==> src/rtl/fu_issue_sched_pkg.sv <==
`default_nettype none
// ============================================================================
// Module   : fu_issue_sched_pkg
// Purpose  : Shared types and constants for the issue scheduler: the
//            reservation-station row record, FU index constants, the row
//            count and a free-row counting helper.
// Ports    : none (package)
// Revision : 1.0 - initial release
// ============================================================================
package fu_issue_sched_pkg;

  localparam int NUM_ENTRIES = 16;

  // Rows store tags zero-extended to this width so the record type does not
  // depend on the instantiating module's PREG_W (which must be <= this).
  localparam int MAX_PREG_W = 8;

  localparam logic [1:0] FU_ALU0    = 2'd0;
  localparam logic [1:0] FU_ALU1    = 2'd1;
  localparam logic [1:0] FU_MEM     = 2'd2;
  localparam logic [1:0] FU_ILLEGAL = 2'd3;

  typedef struct packed {
    logic                  valid;
    logic                  r1;
    logic                  r2;
    logic [MAX_PREG_W-1:0] ps1;
    logic [MAX_PREG_W-1:0] ps2;
    logic [MAX_PREG_W-1:0] pd;
    logic [1:0]            fu;
  } row_t;

  function automatic logic [4:0] count_free(input logic [NUM_ENTRIES-1:0] v);
    logic [4:0] cnt;
    cnt = '0;
    for (int i = 0; i < NUM_ENTRIES; i++) begin
      if (!v[i]) cnt = cnt + 5'd1;
    end
    return cnt;
  endfunction

endpackage
`default_nettype wire

==> src/rtl/fu_issue_sched_if.sv <==
`default_nettype none
// ============================================================================
// Module   : fu_issue_sched_if
// Purpose  : Bundle of allocation, wakeup, FU-ready and issue signals of the
//            issue scheduler.
// Ports    : master - dispatch/writeback/FU side (drives alloc_*, wb_*,
//                     fu_ready; observes alloc_idx_*, alloc_rdy, issue_*,
//                     free_cnt, err)
//            slave  - scheduler side (reverse directions)
// Revision : 1.0 - initial release
// ============================================================================
interface fu_issue_sched_if #(
  parameter int NUM_FU = 3,
  parameter int PREG_W = 6
);
  logic                     alloc_v_1;
  logic                     alloc_v_2;
  logic [PREG_W-1:0]        alloc_ps1_1;
  logic [PREG_W-1:0]        alloc_ps2_1;
  logic [PREG_W-1:0]        alloc_pd_1;
  logic [PREG_W-1:0]        alloc_ps1_2;
  logic [PREG_W-1:0]        alloc_ps2_2;
  logic [PREG_W-1:0]        alloc_pd_2;
  logic                     alloc_r1_1;
  logic                     alloc_r2_1;
  logic                     alloc_r1_2;
  logic                     alloc_r2_2;
  logic [1:0]               alloc_fu_1;
  logic [1:0]               alloc_fu_2;
  logic [3:0]               alloc_idx_1;
  logic [3:0]               alloc_idx_2;
  logic [1:0]               alloc_rdy;
  logic [NUM_FU-1:0]        wb_v;
  logic [NUM_FU*PREG_W-1:0] wb_tag;
  logic [NUM_FU-1:0]        fu_ready;
  logic [NUM_FU-1:0]        issue_v;
  logic [NUM_FU*4-1:0]      issue_idx;
  logic [4:0]               free_cnt;
  logic                     err;

  modport master (
    output alloc_v_1, alloc_v_2,
    output alloc_ps1_1, alloc_ps2_1, alloc_pd_1,
    output alloc_ps1_2, alloc_ps2_2, alloc_pd_2,
    output alloc_r1_1, alloc_r2_1, alloc_r1_2, alloc_r2_2,
    output alloc_fu_1, alloc_fu_2,
    output wb_v, wb_tag, fu_ready,
    input  alloc_idx_1, alloc_idx_2, alloc_rdy,
    input  issue_v, issue_idx, free_cnt, err
  );

  modport slave (
    input  alloc_v_1, alloc_v_2,
    input  alloc_ps1_1, alloc_ps2_1, alloc_pd_1,
    input  alloc_ps1_2, alloc_ps2_2, alloc_pd_2,
    input  alloc_r1_1, alloc_r2_1, alloc_r1_2, alloc_r2_2,
    input  alloc_fu_1, alloc_fu_2,
    input  wb_v, wb_tag, fu_ready,
    output alloc_idx_1, alloc_idx_2, alloc_rdy,
    output issue_v, issue_idx, free_cnt, err
  );
endinterface
`default_nettype wire

==> src/rtl/fu_issue_sched_rr_pick16.sv <==
`default_nettype none
// ============================================================================
// Module   : rr_pick16
// Purpose  : 16-way round-robin picker. Searches i_req starting at row
//            i_base and wrapping, returning the first requesting row.
// Ports    : i_req     - request vector, one bit per row
//            i_base    - row where the search starts
//            o_gnt_v   - a request was found
//            o_gnt_idx - granted row (0 when none)
// Revision : 1.0 - initial release
// ============================================================================
module rr_pick16 (
  input  logic [15:0] i_req,
  input  logic [3:0]  i_base,
  output logic        o_gnt_v,
  output logic [3:0]  o_gnt_idx
);

  always_comb begin
    o_gnt_v   = 1'b0;
    o_gnt_idx = '0;
    for (int k = 0; k < 16; k++) begin
      // 4-bit sum wraps naturally past row 15.
      if (!o_gnt_v && i_req[i_base + 4'(k)]) begin
        o_gnt_v   = 1'b1;
        o_gnt_idx = i_base + 4'(k);
      end
    end
  end

endmodule
`default_nettype wire

==> src/rtl/fu_issue_sched.sv <==
`default_nettype none
// ============================================================================
// Module   : fu_issue_sched
// Purpose  : 16-row reservation-station issue scheduler. Two allocation
//            slots per cycle, tag-broadcast wakeup, and one round-robin
//            issue selection per functional unit with registered issue
//            outputs. FU 2 is the memory unit; FU index 3 is illegal and
//            sets a sticky error.
// Ports    : clk  - rising-edge clock
//            rst  - synchronous active-high reset
//            bus  - fu_issue_sched_if.slave (alloc_*, wb_*, fu_ready in;
//                   alloc_idx_*, alloc_rdy, issue_*, free_cnt, err out)
// Config   : SCHED_WAKEUP_BYPASS_EN - when defined, a wakeup broadcast in
//            cycle N makes a row eligible in cycle N instead of N+1.
// Revision : 1.0 - initial release
// ============================================================================
module fu_issue_sched #(
  parameter int NUM_ENTRIES = fu_issue_sched_pkg::NUM_ENTRIES,
  parameter int NUM_FU      = 3,
  parameter int PREG_W      = 6
) (
  input  logic              clk,
  input  logic              rst,
  fu_issue_sched_if.slave   bus
);
  import fu_issue_sched_pkg::*;

  function automatic logic [MAX_PREG_W-1:0] ext_tag(input logic [PREG_W-1:0] t);
    logic [MAX_PREG_W-1:0] e;
    e            = '0;
    e[PREG_W-1:0] = t;
    return e;
  endfunction

  row_t                    r_rows     [NUM_ENTRIES];
  row_t                    w_rows_nxt [NUM_ENTRIES];
  row_t                    w_new_1;
  row_t                    w_new_2;
  logic [NUM_ENTRIES-1:0]  w_valid;
  logic [NUM_ENTRIES-1:0]  w_valid_nxt;
  logic [NUM_ENTRIES-1:0]  w_hit1;
  logic [NUM_ENTRIES-1:0]  w_hit2;
  logic [NUM_ENTRIES-1:0]  w_elig;
  logic                    w_ahit1_1, w_ahit2_1, w_ahit1_2, w_ahit2_2;
  logic                    w_found_1, w_found_2;
  logic [3:0]              w_idx_1, w_idx_2;
  logic                    w_take_1, w_take_2, w_err_set;
  logic [NUM_FU-1:0]       w_gnt_v;
  logic [NUM_FU-1:0][3:0]  w_gnt_idx;

  logic [NUM_FU-1:0]       r_issue_v;
  logic [NUM_FU-1:0][3:0]  r_issue_idx;
  logic [NUM_FU-1:0][3:0]  r_rr_ptr;
  logic [4:0]              r_free_cnt;
  logic                    r_err;

  // Free-row search: first two invalid rows from the registered state.
  always_comb begin
    w_found_1 = 1'b0;
    w_found_2 = 1'b0;
    w_idx_1   = '0;
    w_idx_2   = '0;
    for (int i = 0; i < NUM_ENTRIES; i++) begin
      w_valid[i] = r_rows[i].valid;
      if (!r_rows[i].valid) begin
        if (!w_found_1) begin
          w_found_1 = 1'b1;
          w_idx_1   = i[3:0];
        end else if (!w_found_2) begin
          w_found_2 = 1'b1;
          w_idx_2   = i[3:0];
        end
      end
    end
  end

  // Wakeup tag match against resident rows and against the rows being
  // allocated this cycle, so an op never misses a same-cycle broadcast.
  always_comb begin
    w_hit1    = '0;
    w_hit2    = '0;
    w_ahit1_1 = 1'b0;
    w_ahit2_1 = 1'b0;
    w_ahit1_2 = 1'b0;
    w_ahit2_2 = 1'b0;
    for (int f = 0; f < NUM_FU; f++) begin
      if (bus.wb_v[f]) begin
        for (int i = 0; i < NUM_ENTRIES; i++) begin
          if (r_rows[i].valid && r_rows[i].ps1 == ext_tag(bus.wb_tag[f*PREG_W +: PREG_W])) w_hit1[i] = 1'b1;
          if (r_rows[i].valid && r_rows[i].ps2 == ext_tag(bus.wb_tag[f*PREG_W +: PREG_W])) w_hit2[i] = 1'b1;
        end
        if (bus.alloc_ps1_1 == bus.wb_tag[f*PREG_W +: PREG_W]) w_ahit1_1 = 1'b1;
        if (bus.alloc_ps2_1 == bus.wb_tag[f*PREG_W +: PREG_W]) w_ahit2_1 = 1'b1;
        if (bus.alloc_ps1_2 == bus.wb_tag[f*PREG_W +: PREG_W]) w_ahit1_2 = 1'b1;
        if (bus.alloc_ps2_2 == bus.wb_tag[f*PREG_W +: PREG_W]) w_ahit2_2 = 1'b1;
      end
    end
  end

  always_comb begin
    for (int i = 0; i < NUM_ENTRIES; i++) begin
`ifdef SCHED_WAKEUP_BYPASS_EN
      w_elig[i] = r_rows[i].valid && (r_rows[i].r1 || w_hit1[i]) && (r_rows[i].r2 || w_hit2[i]);
`else
      w_elig[i] = r_rows[i].valid && r_rows[i].r1 && r_rows[i].r2;
`endif
    end
  end

  for (genvar f = 0; f < NUM_FU; f++) begin : g_fu
    logic [15:0] w_req;
    always_comb begin
      w_req = '0;
      for (int i = 0; i < NUM_ENTRIES; i++) begin
        w_req[i] = w_elig[i] && (r_rows[i].fu == 2'(f)) && bus.fu_ready[f];
      end
    end
    rr_pick16 u_pick (
      .i_req     (w_req),
      .i_base    (r_rr_ptr[f]),
      .o_gnt_v   (w_gnt_v[f]),
      .o_gnt_idx (w_gnt_idx[f])
    );
  end

  // Allocation: illegal FU requests are dropped and only raise err.
  always_comb begin
    w_take_1  = bus.alloc_v_1 && w_found_1 && (bus.alloc_fu_1 != FU_ILLEGAL);
    w_take_2  = bus.alloc_v_2 && w_found_2 && (bus.alloc_fu_2 != FU_ILLEGAL);
    w_err_set = (bus.alloc_v_1 && w_found_1 && (bus.alloc_fu_1 == FU_ILLEGAL)) ||
                (bus.alloc_v_2 && w_found_2 && (bus.alloc_fu_2 == FU_ILLEGAL));

    w_new_1       = '0;
    w_new_1.valid = 1'b1;
    w_new_1.r1    = bus.alloc_r1_1 || w_ahit1_1;
    w_new_1.r2    = bus.alloc_r2_1 || w_ahit2_1;
    w_new_1.ps1   = ext_tag(bus.alloc_ps1_1);
    w_new_1.ps2   = ext_tag(bus.alloc_ps2_1);
    w_new_1.pd    = ext_tag(bus.alloc_pd_1);
    w_new_1.fu    = bus.alloc_fu_1;

    w_new_2       = '0;
    w_new_2.valid = 1'b1;
    w_new_2.r1    = bus.alloc_r1_2 || w_ahit1_2;
    w_new_2.r2    = bus.alloc_r2_2 || w_ahit2_2;
    w_new_2.ps1   = ext_tag(bus.alloc_ps1_2);
    w_new_2.ps2   = ext_tag(bus.alloc_ps2_2);
    w_new_2.pd    = ext_tag(bus.alloc_pd_2);
    w_new_2.fu    = bus.alloc_fu_2;
  end

  // Next row state: wakeup, then issue clears, then allocation. Granted and
  // allocated rows never coincide because allocation only targets rows that
  // are invalid in the registered state.
  always_comb begin
    w_rows_nxt = r_rows;
    for (int i = 0; i < NUM_ENTRIES; i++) begin
      if (w_hit1[i]) w_rows_nxt[i].r1 = 1'b1;
      if (w_hit2[i]) w_rows_nxt[i].r2 = 1'b1;
    end
    for (int f = 0; f < NUM_FU; f++) begin
      if (w_gnt_v[f]) w_rows_nxt[w_gnt_idx[f]].valid = 1'b0;
    end
    if (w_take_1) w_rows_nxt[w_idx_1] = w_new_1;
    if (w_take_2) w_rows_nxt[w_idx_2] = w_new_2;
    for (int i = 0; i < NUM_ENTRIES; i++) begin
      w_valid_nxt[i] = w_rows_nxt[i].valid;
    end
  end

  always_ff @(posedge clk) begin
    if (rst) begin
      for (int i = 0; i < NUM_ENTRIES; i++) r_rows[i] <= '0;
      r_issue_v   <= '0;
      r_issue_idx <= '0;
      r_rr_ptr    <= '0;
      r_free_cnt  <= 5'(NUM_ENTRIES);
      r_err       <= 1'b0;
    end else begin
      r_rows      <= w_rows_nxt;
      r_issue_v   <= w_gnt_v;
      r_issue_idx <= w_gnt_idx;
      for (int f = 0; f < NUM_FU; f++) begin
        if (w_gnt_v[f]) r_rr_ptr[f] <= w_gnt_idx[f] + 4'd1;
      end
      r_free_cnt  <= count_free(w_valid_nxt);
      if (w_err_set) r_err <= 1'b1;
    end
  end

  assign bus.alloc_idx_1 = w_idx_1;
  assign bus.alloc_idx_2 = w_idx_2;
  assign bus.alloc_rdy   = {w_found_2, w_found_1};
  assign bus.issue_v     = r_issue_v;
  assign bus.issue_idx   = r_issue_idx;
  assign bus.free_cnt    = r_free_cnt;
  assign bus.err         = r_err;

endmodule
`default_nettype wire

==> src/flat_wrapper.sv <==
// flat-port wrapper written by rule: the top's interface ports become plain ports
module fu_issue_sched_flat import fu_issue_sched_pkg::*;
#(
  parameter int NUM_ENTRIES = fu_issue_sched_pkg::NUM_ENTRIES,
  parameter int NUM_FU      = 3,
  parameter int PREG_W      = 6
)
  (clk, rst, bus_alloc_v_1, bus_alloc_v_2, bus_alloc_ps1_1, bus_alloc_ps2_1, bus_alloc_pd_1, bus_alloc_ps1_2, bus_alloc_ps2_2, bus_alloc_pd_2, bus_alloc_r1_1, bus_alloc_r2_1, bus_alloc_r1_2, bus_alloc_r2_2, bus_alloc_fu_1, bus_alloc_fu_2, bus_wb_v, bus_wb_tag, bus_fu_ready, bus_alloc_idx_1, bus_alloc_idx_2, bus_alloc_rdy, bus_issue_v, bus_issue_idx, bus_free_cnt, bus_err);
  fu_issue_sched_if #(.NUM_FU(NUM_FU), .PREG_W(PREG_W)) bus_i ();
  input  logic clk;
  input  logic rst;
  input wire logic [$bits(bus_i.alloc_v_1)-1:0] bus_alloc_v_1;
  input wire logic [$bits(bus_i.alloc_v_2)-1:0] bus_alloc_v_2;
  input wire logic [$bits(bus_i.alloc_ps1_1)-1:0] bus_alloc_ps1_1;
  input wire logic [$bits(bus_i.alloc_ps2_1)-1:0] bus_alloc_ps2_1;
  input wire logic [$bits(bus_i.alloc_pd_1)-1:0] bus_alloc_pd_1;
  input wire logic [$bits(bus_i.alloc_ps1_2)-1:0] bus_alloc_ps1_2;
  input wire logic [$bits(bus_i.alloc_ps2_2)-1:0] bus_alloc_ps2_2;
  input wire logic [$bits(bus_i.alloc_pd_2)-1:0] bus_alloc_pd_2;
  input wire logic [$bits(bus_i.alloc_r1_1)-1:0] bus_alloc_r1_1;
  input wire logic [$bits(bus_i.alloc_r2_1)-1:0] bus_alloc_r2_1;
  input wire logic [$bits(bus_i.alloc_r1_2)-1:0] bus_alloc_r1_2;
  input wire logic [$bits(bus_i.alloc_r2_2)-1:0] bus_alloc_r2_2;
  input wire logic [$bits(bus_i.alloc_fu_1)-1:0] bus_alloc_fu_1;
  input wire logic [$bits(bus_i.alloc_fu_2)-1:0] bus_alloc_fu_2;
  input wire logic [$bits(bus_i.wb_v)-1:0] bus_wb_v;
  input wire logic [$bits(bus_i.wb_tag)-1:0] bus_wb_tag;
  input wire logic [$bits(bus_i.fu_ready)-1:0] bus_fu_ready;
  output wire logic [$bits(bus_i.alloc_idx_1)-1:0] bus_alloc_idx_1;
  output wire logic [$bits(bus_i.alloc_idx_2)-1:0] bus_alloc_idx_2;
  output wire logic [$bits(bus_i.alloc_rdy)-1:0] bus_alloc_rdy;
  output wire logic [$bits(bus_i.issue_v)-1:0] bus_issue_v;
  output wire logic [$bits(bus_i.issue_idx)-1:0] bus_issue_idx;
  output wire logic [$bits(bus_i.free_cnt)-1:0] bus_free_cnt;
  output wire logic [$bits(bus_i.err)-1:0] bus_err;
  assign bus_i.alloc_v_1 = bus_alloc_v_1;
  assign bus_i.alloc_v_2 = bus_alloc_v_2;
  assign bus_i.alloc_ps1_1 = bus_alloc_ps1_1;
  assign bus_i.alloc_ps2_1 = bus_alloc_ps2_1;
  assign bus_i.alloc_pd_1 = bus_alloc_pd_1;
  assign bus_i.alloc_ps1_2 = bus_alloc_ps1_2;
  assign bus_i.alloc_ps2_2 = bus_alloc_ps2_2;
  assign bus_i.alloc_pd_2 = bus_alloc_pd_2;
  assign bus_i.alloc_r1_1 = bus_alloc_r1_1;
  assign bus_i.alloc_r2_1 = bus_alloc_r2_1;
  assign bus_i.alloc_r1_2 = bus_alloc_r1_2;
  assign bus_i.alloc_r2_2 = bus_alloc_r2_2;
  assign bus_i.alloc_fu_1 = bus_alloc_fu_1;
  assign bus_i.alloc_fu_2 = bus_alloc_fu_2;
  assign bus_i.wb_v = bus_wb_v;
  assign bus_i.wb_tag = bus_wb_tag;
  assign bus_i.fu_ready = bus_fu_ready;
  assign bus_alloc_idx_1 = bus_i.alloc_idx_1;
  assign bus_alloc_idx_2 = bus_i.alloc_idx_2;
  assign bus_alloc_rdy = bus_i.alloc_rdy;
  assign bus_issue_v = bus_i.issue_v;
  assign bus_issue_idx = bus_i.issue_idx;
  assign bus_free_cnt = bus_i.free_cnt;
  assign bus_err = bus_i.err;
  fu_issue_sched #(.NUM_ENTRIES(NUM_ENTRIES), .NUM_FU(NUM_FU), .PREG_W(PREG_W)) u_core (.clk(clk), .rst(rst), .bus(bus_i));
endmodule
==> config.mk <==
export PLATFORM = asap7
export DESIGN_NAME = fu_issue_sched_flat
export DESIGN_NICKNAME = d
export VERILOG_FILES = /design/src/rtl/fu_issue_sched_pkg.sv /design/src/rtl/fu_issue_sched_if.sv /design/src/rtl/fu_issue_sched_rr_pick16.sv /design/src/rtl/fu_issue_sched.sv /design/src/flat_wrapper.sv
export SDC_FILE = /design/constraint.sdc
export NUM_CORES = 2
export LEC_CHECK = 0
export ABC_AREA = 1
export BUFFER_PORTS_ARGS = -buffer_cell BUFx2_ASAP7_75t_R
export CORE_MARGIN = 1
export CORE_UTILIZATION = 30
export CORNER = BC
export DETAILED_ROUTE_END_ITERATION = 8
export GPL_TIMING_DRIVEN = 0
export MAX_ROUTING_LAYER = M5
export PLACE_DENSITY_LB_ADDON = 0.25
export SLEW_MARGIN = 20
export SYNTH_ARGS = -nofsm -noshare
export SYNTH_HDL_FRONTEND = slang
export SYNTH_SLANG_ARGS = --single-unit
==> constraint.sdc <==
# times in ps, capacitances in fF
create_clock -name clk -period 2900 [get_ports clk]
set_input_delay 145 -clock clk [delete_from_list [all_inputs] [get_ports clk]]
set_output_delay 145 -clock clk [all_outputs]
set_load 2 [all_outputs]
==> metrics.cfg <==
[min_path]
hp-start=u_core.r_rows[430]
worstHoldPathCells=2
min_to=u_core.r_rows[430]
min_path_type=flop to flop

[clock_network]
clkSlewWorstSetupHoldPaths_ps=13
cts_setup_buffers=0
root_buffer=BUFx8
cts-resized-gates=0
h-tree-depth=1
cts_tree=built
cts_buffers=23
hold_buffers=0
cts_buffer_depth=3
clk_latency_ps=83
clock-sinks=369

[global_routing]
grt_pass1_wl_mm=30.9
track_usage_pct=17.9
overflow=0
grt_max_degree=23
first_global_vias=39000

[layout]
n_antenna_cell=0
fin_area_um2=564
area_delta_synth_final_pct=4.99
drive_gt1_share_pct=29.4
final_core_util_pct=31.7
finalNetCount=4736

[detailed_routing]
wl_per_cell_um=4.66
via_count=48900
drc_errors=0
via_per_inst=9.65
drt_iter0_markers=1298
wl_mm=23.6
postRouteAntennaNets=0
first_pass_iters=6

[logic_synthesis]
synthCells=4571
synth_ff_type=DFFHQNx1
syn_avg_cell_area_um2=0.118
yosysWarnings=1
syn_nets=4649
syn_area_um2=537
ys_ff_latch=369
ys_seq_area_share_pct=20.0
synth.distinct_cells=50
async_reset_ff_share_pct=0

[floorplan]
dieArea_um2=1960
dieWidth_um=44.3
fp.dieH_um=44.3
start_util_pct=30.2
coreArea_um2=1780
pin_count=103
rows=156

[power]
powerDensity_nw_per_um2=3210
p_leak_nw=363
fin_total_pwr_mw=1.81
peakVddDrop_v=0.00274

[sta]
slew_viol_final=0
slew-limit-headroom_pct=62.4
min_period_ps=1186
finalSetupViolations=0
finalSetupTns_ps=0
timing.final.crit_share_pct=40.9
skew_ps=12.1
hold_violations=0
rsz0062_at_grt=no
fmax_mhz=843
worst_pin_slew_ps=120

[critical_path]
crit_arrival_ps=1257
worstPathRequired_ps=2971
r2r_end=u_core.bus.free_cnt[4]
end_kind=flop
cpMostUsedCell=OAI21x1
path_max_fanout=10
cpPeakStageDelay_ps=86
slowest_stage=FAx1
r2r.worst_path.cells=40
regToRegSetupSlack_ps=1718
crit_type=primary input to flop
timing.rr.start=u_core.r_rows[86]
start_kind=primary input

[outcome]
status=completed

[placement]
io_buffer_count=62
place_congestion=0.789
place.detailed.hpwl_mm=17.8
placed_area_um2=553

[job]
max_cap_viol_count=0

layer usage:
metal  wire length (µm)  share of wire [%]  global-route usage [%]  up-vias
M1                    -                  -                       -    16000
M2                 8550                 36                    31.6    27700
M3                11200                 48                    28.3     4687
M4                 3170                 13                    4.75      514
M5                  655                2.8                    2.16        0
M6                    0                  0                       -        0
M7                    0                  0                       -        -
synthesized netlist by cell type, drive strengths merged, types with 70 or more instances:
| cell type | count | area [µm²] |
|---|---|---|
| INV | 625 | 28.2 |
| DFFHQN | 369 | 108 |
| BUF | 332 | 26.7 |
| NAND2 | 327 | 29.7 |
| AO21 | 319 | 28.0 |
| NOR2 | 309 | 29.1 |
| OAI21 | 267 | 31.1 |
| AND2 | 262 | 23.0 |
| XNOR2 | 206 | 33.1 |
| AOI21 | 202 | 23.6 |
| AND3 | 168 | 15.0 |
| XOR2 | 151 | 24.2 |
| AO221 | 148 | 21.6 |
| AO22 | 139 | 18.2 |
| AO32 | 136 | 15.9 |
| OA21 | 123 | 12.6 |
| NAND3 | 104 | 18.1 |
| OR5 | 72 | 8.40 |
| OA211 | 70 | 8.16 |
through the flow:
step	setup slack (ps)	cells	hold slack, ps
detailed placement	1649	5024	41.3
global route	1668	5064	42.7
global placement	1653	5024	41.1
CTS	1723	5064	41.9
floorplan	1762	4571	40.2
finish	1714	5064	41.6
registers in the layout, indices dropped and copies added (netlist names):
register	count
u_core.bus.free_cnt	5
u_core.bus.issue_v	3
u_core.r_rows	336
u_core.bus.err	1
u_core.r_rr_ptr	12
u_core.bus.issue_idx	12
critical path, delay by kind of cell:
family                     cells  cell delay [ps]
and+or+nand+nor               17              352
adders and majority gates      4              287
AOI/OAI and AO/OA              9              169
xor gates and xnor gates       5              139
buffers and inverters          5              136
power by group:
| part | total, mW | switching (mW) | internal (mW) |
|---|---|---|---|
| sequential | 0.239 | 0.0138 | 0.225 |
| clock | 0.181 | 0.0829 | 0.0984 |
| combinational | 1.39 | 0.905 | 0.487 |
worst max path at each step:
stage / startpoint / endpoint / depth (start not counted)
global route: u_core.r_rows[463] / u_core.bus.free_cnt[4] / 43
finish: bus_fu_ready[2] / u_core.bus.free_cnt[4] / 40
CTS: u_core.r_rows[86] / u_core.bus.free_cnt[4] / 40
global placement: bus_fu_ready[2] / u_core.bus.free_cnt[4] / 40
detailed placement: bus_fu_ready[2] / u_core.bus.free_cnt[4] / 40
floorplan: bus_fu_ready[2] / u_core.bus.free_cnt[4] / 42
cell families after synthesis:
family                     share of synthesized area, %
and+or+nand+nor                                    26.6
xor gates and xnor gates                           10.7
buffers and inverters                              10.2
adders and majority gates                         0.277
AOI/OAI and AO/OA                                  32.3
DFF                                                20.0
layout make-up:
cell class	count	area, µm²
inverters	625	28.2
clock buffers	35	9.86
multi-input cells	3245	375
well taps	391	11.4
plain buffers	332	26.7
clock inverters	5	1.06
fillers	8615	1220
flip-flops and latches	369	108
repair buffers	62	4.52
cell usage in the layout, fill, tap and decap left out, types with 72 or more instances in the layout:
cell type  synthesis  final
NAND3x1           93     93
AO21x1           315    315
BUFx2            285    347
NOR2x1           274    274
AO32x1           136    136
XOR2x2           149    149
NAND2x1          309    309
AND2x2           260    260
AOI21x1          202    202
AO22x1           139    139
DFFHQNx1         369    369
INVx1            591    591
OA21x2           123    123
AO221x1          148    148
OR5x1             72     72
XNOR2x2          205    205
OAI21x1          267    267
AND3x1           165    165
No activity file was read; power rests on OpenSTA's default activity.
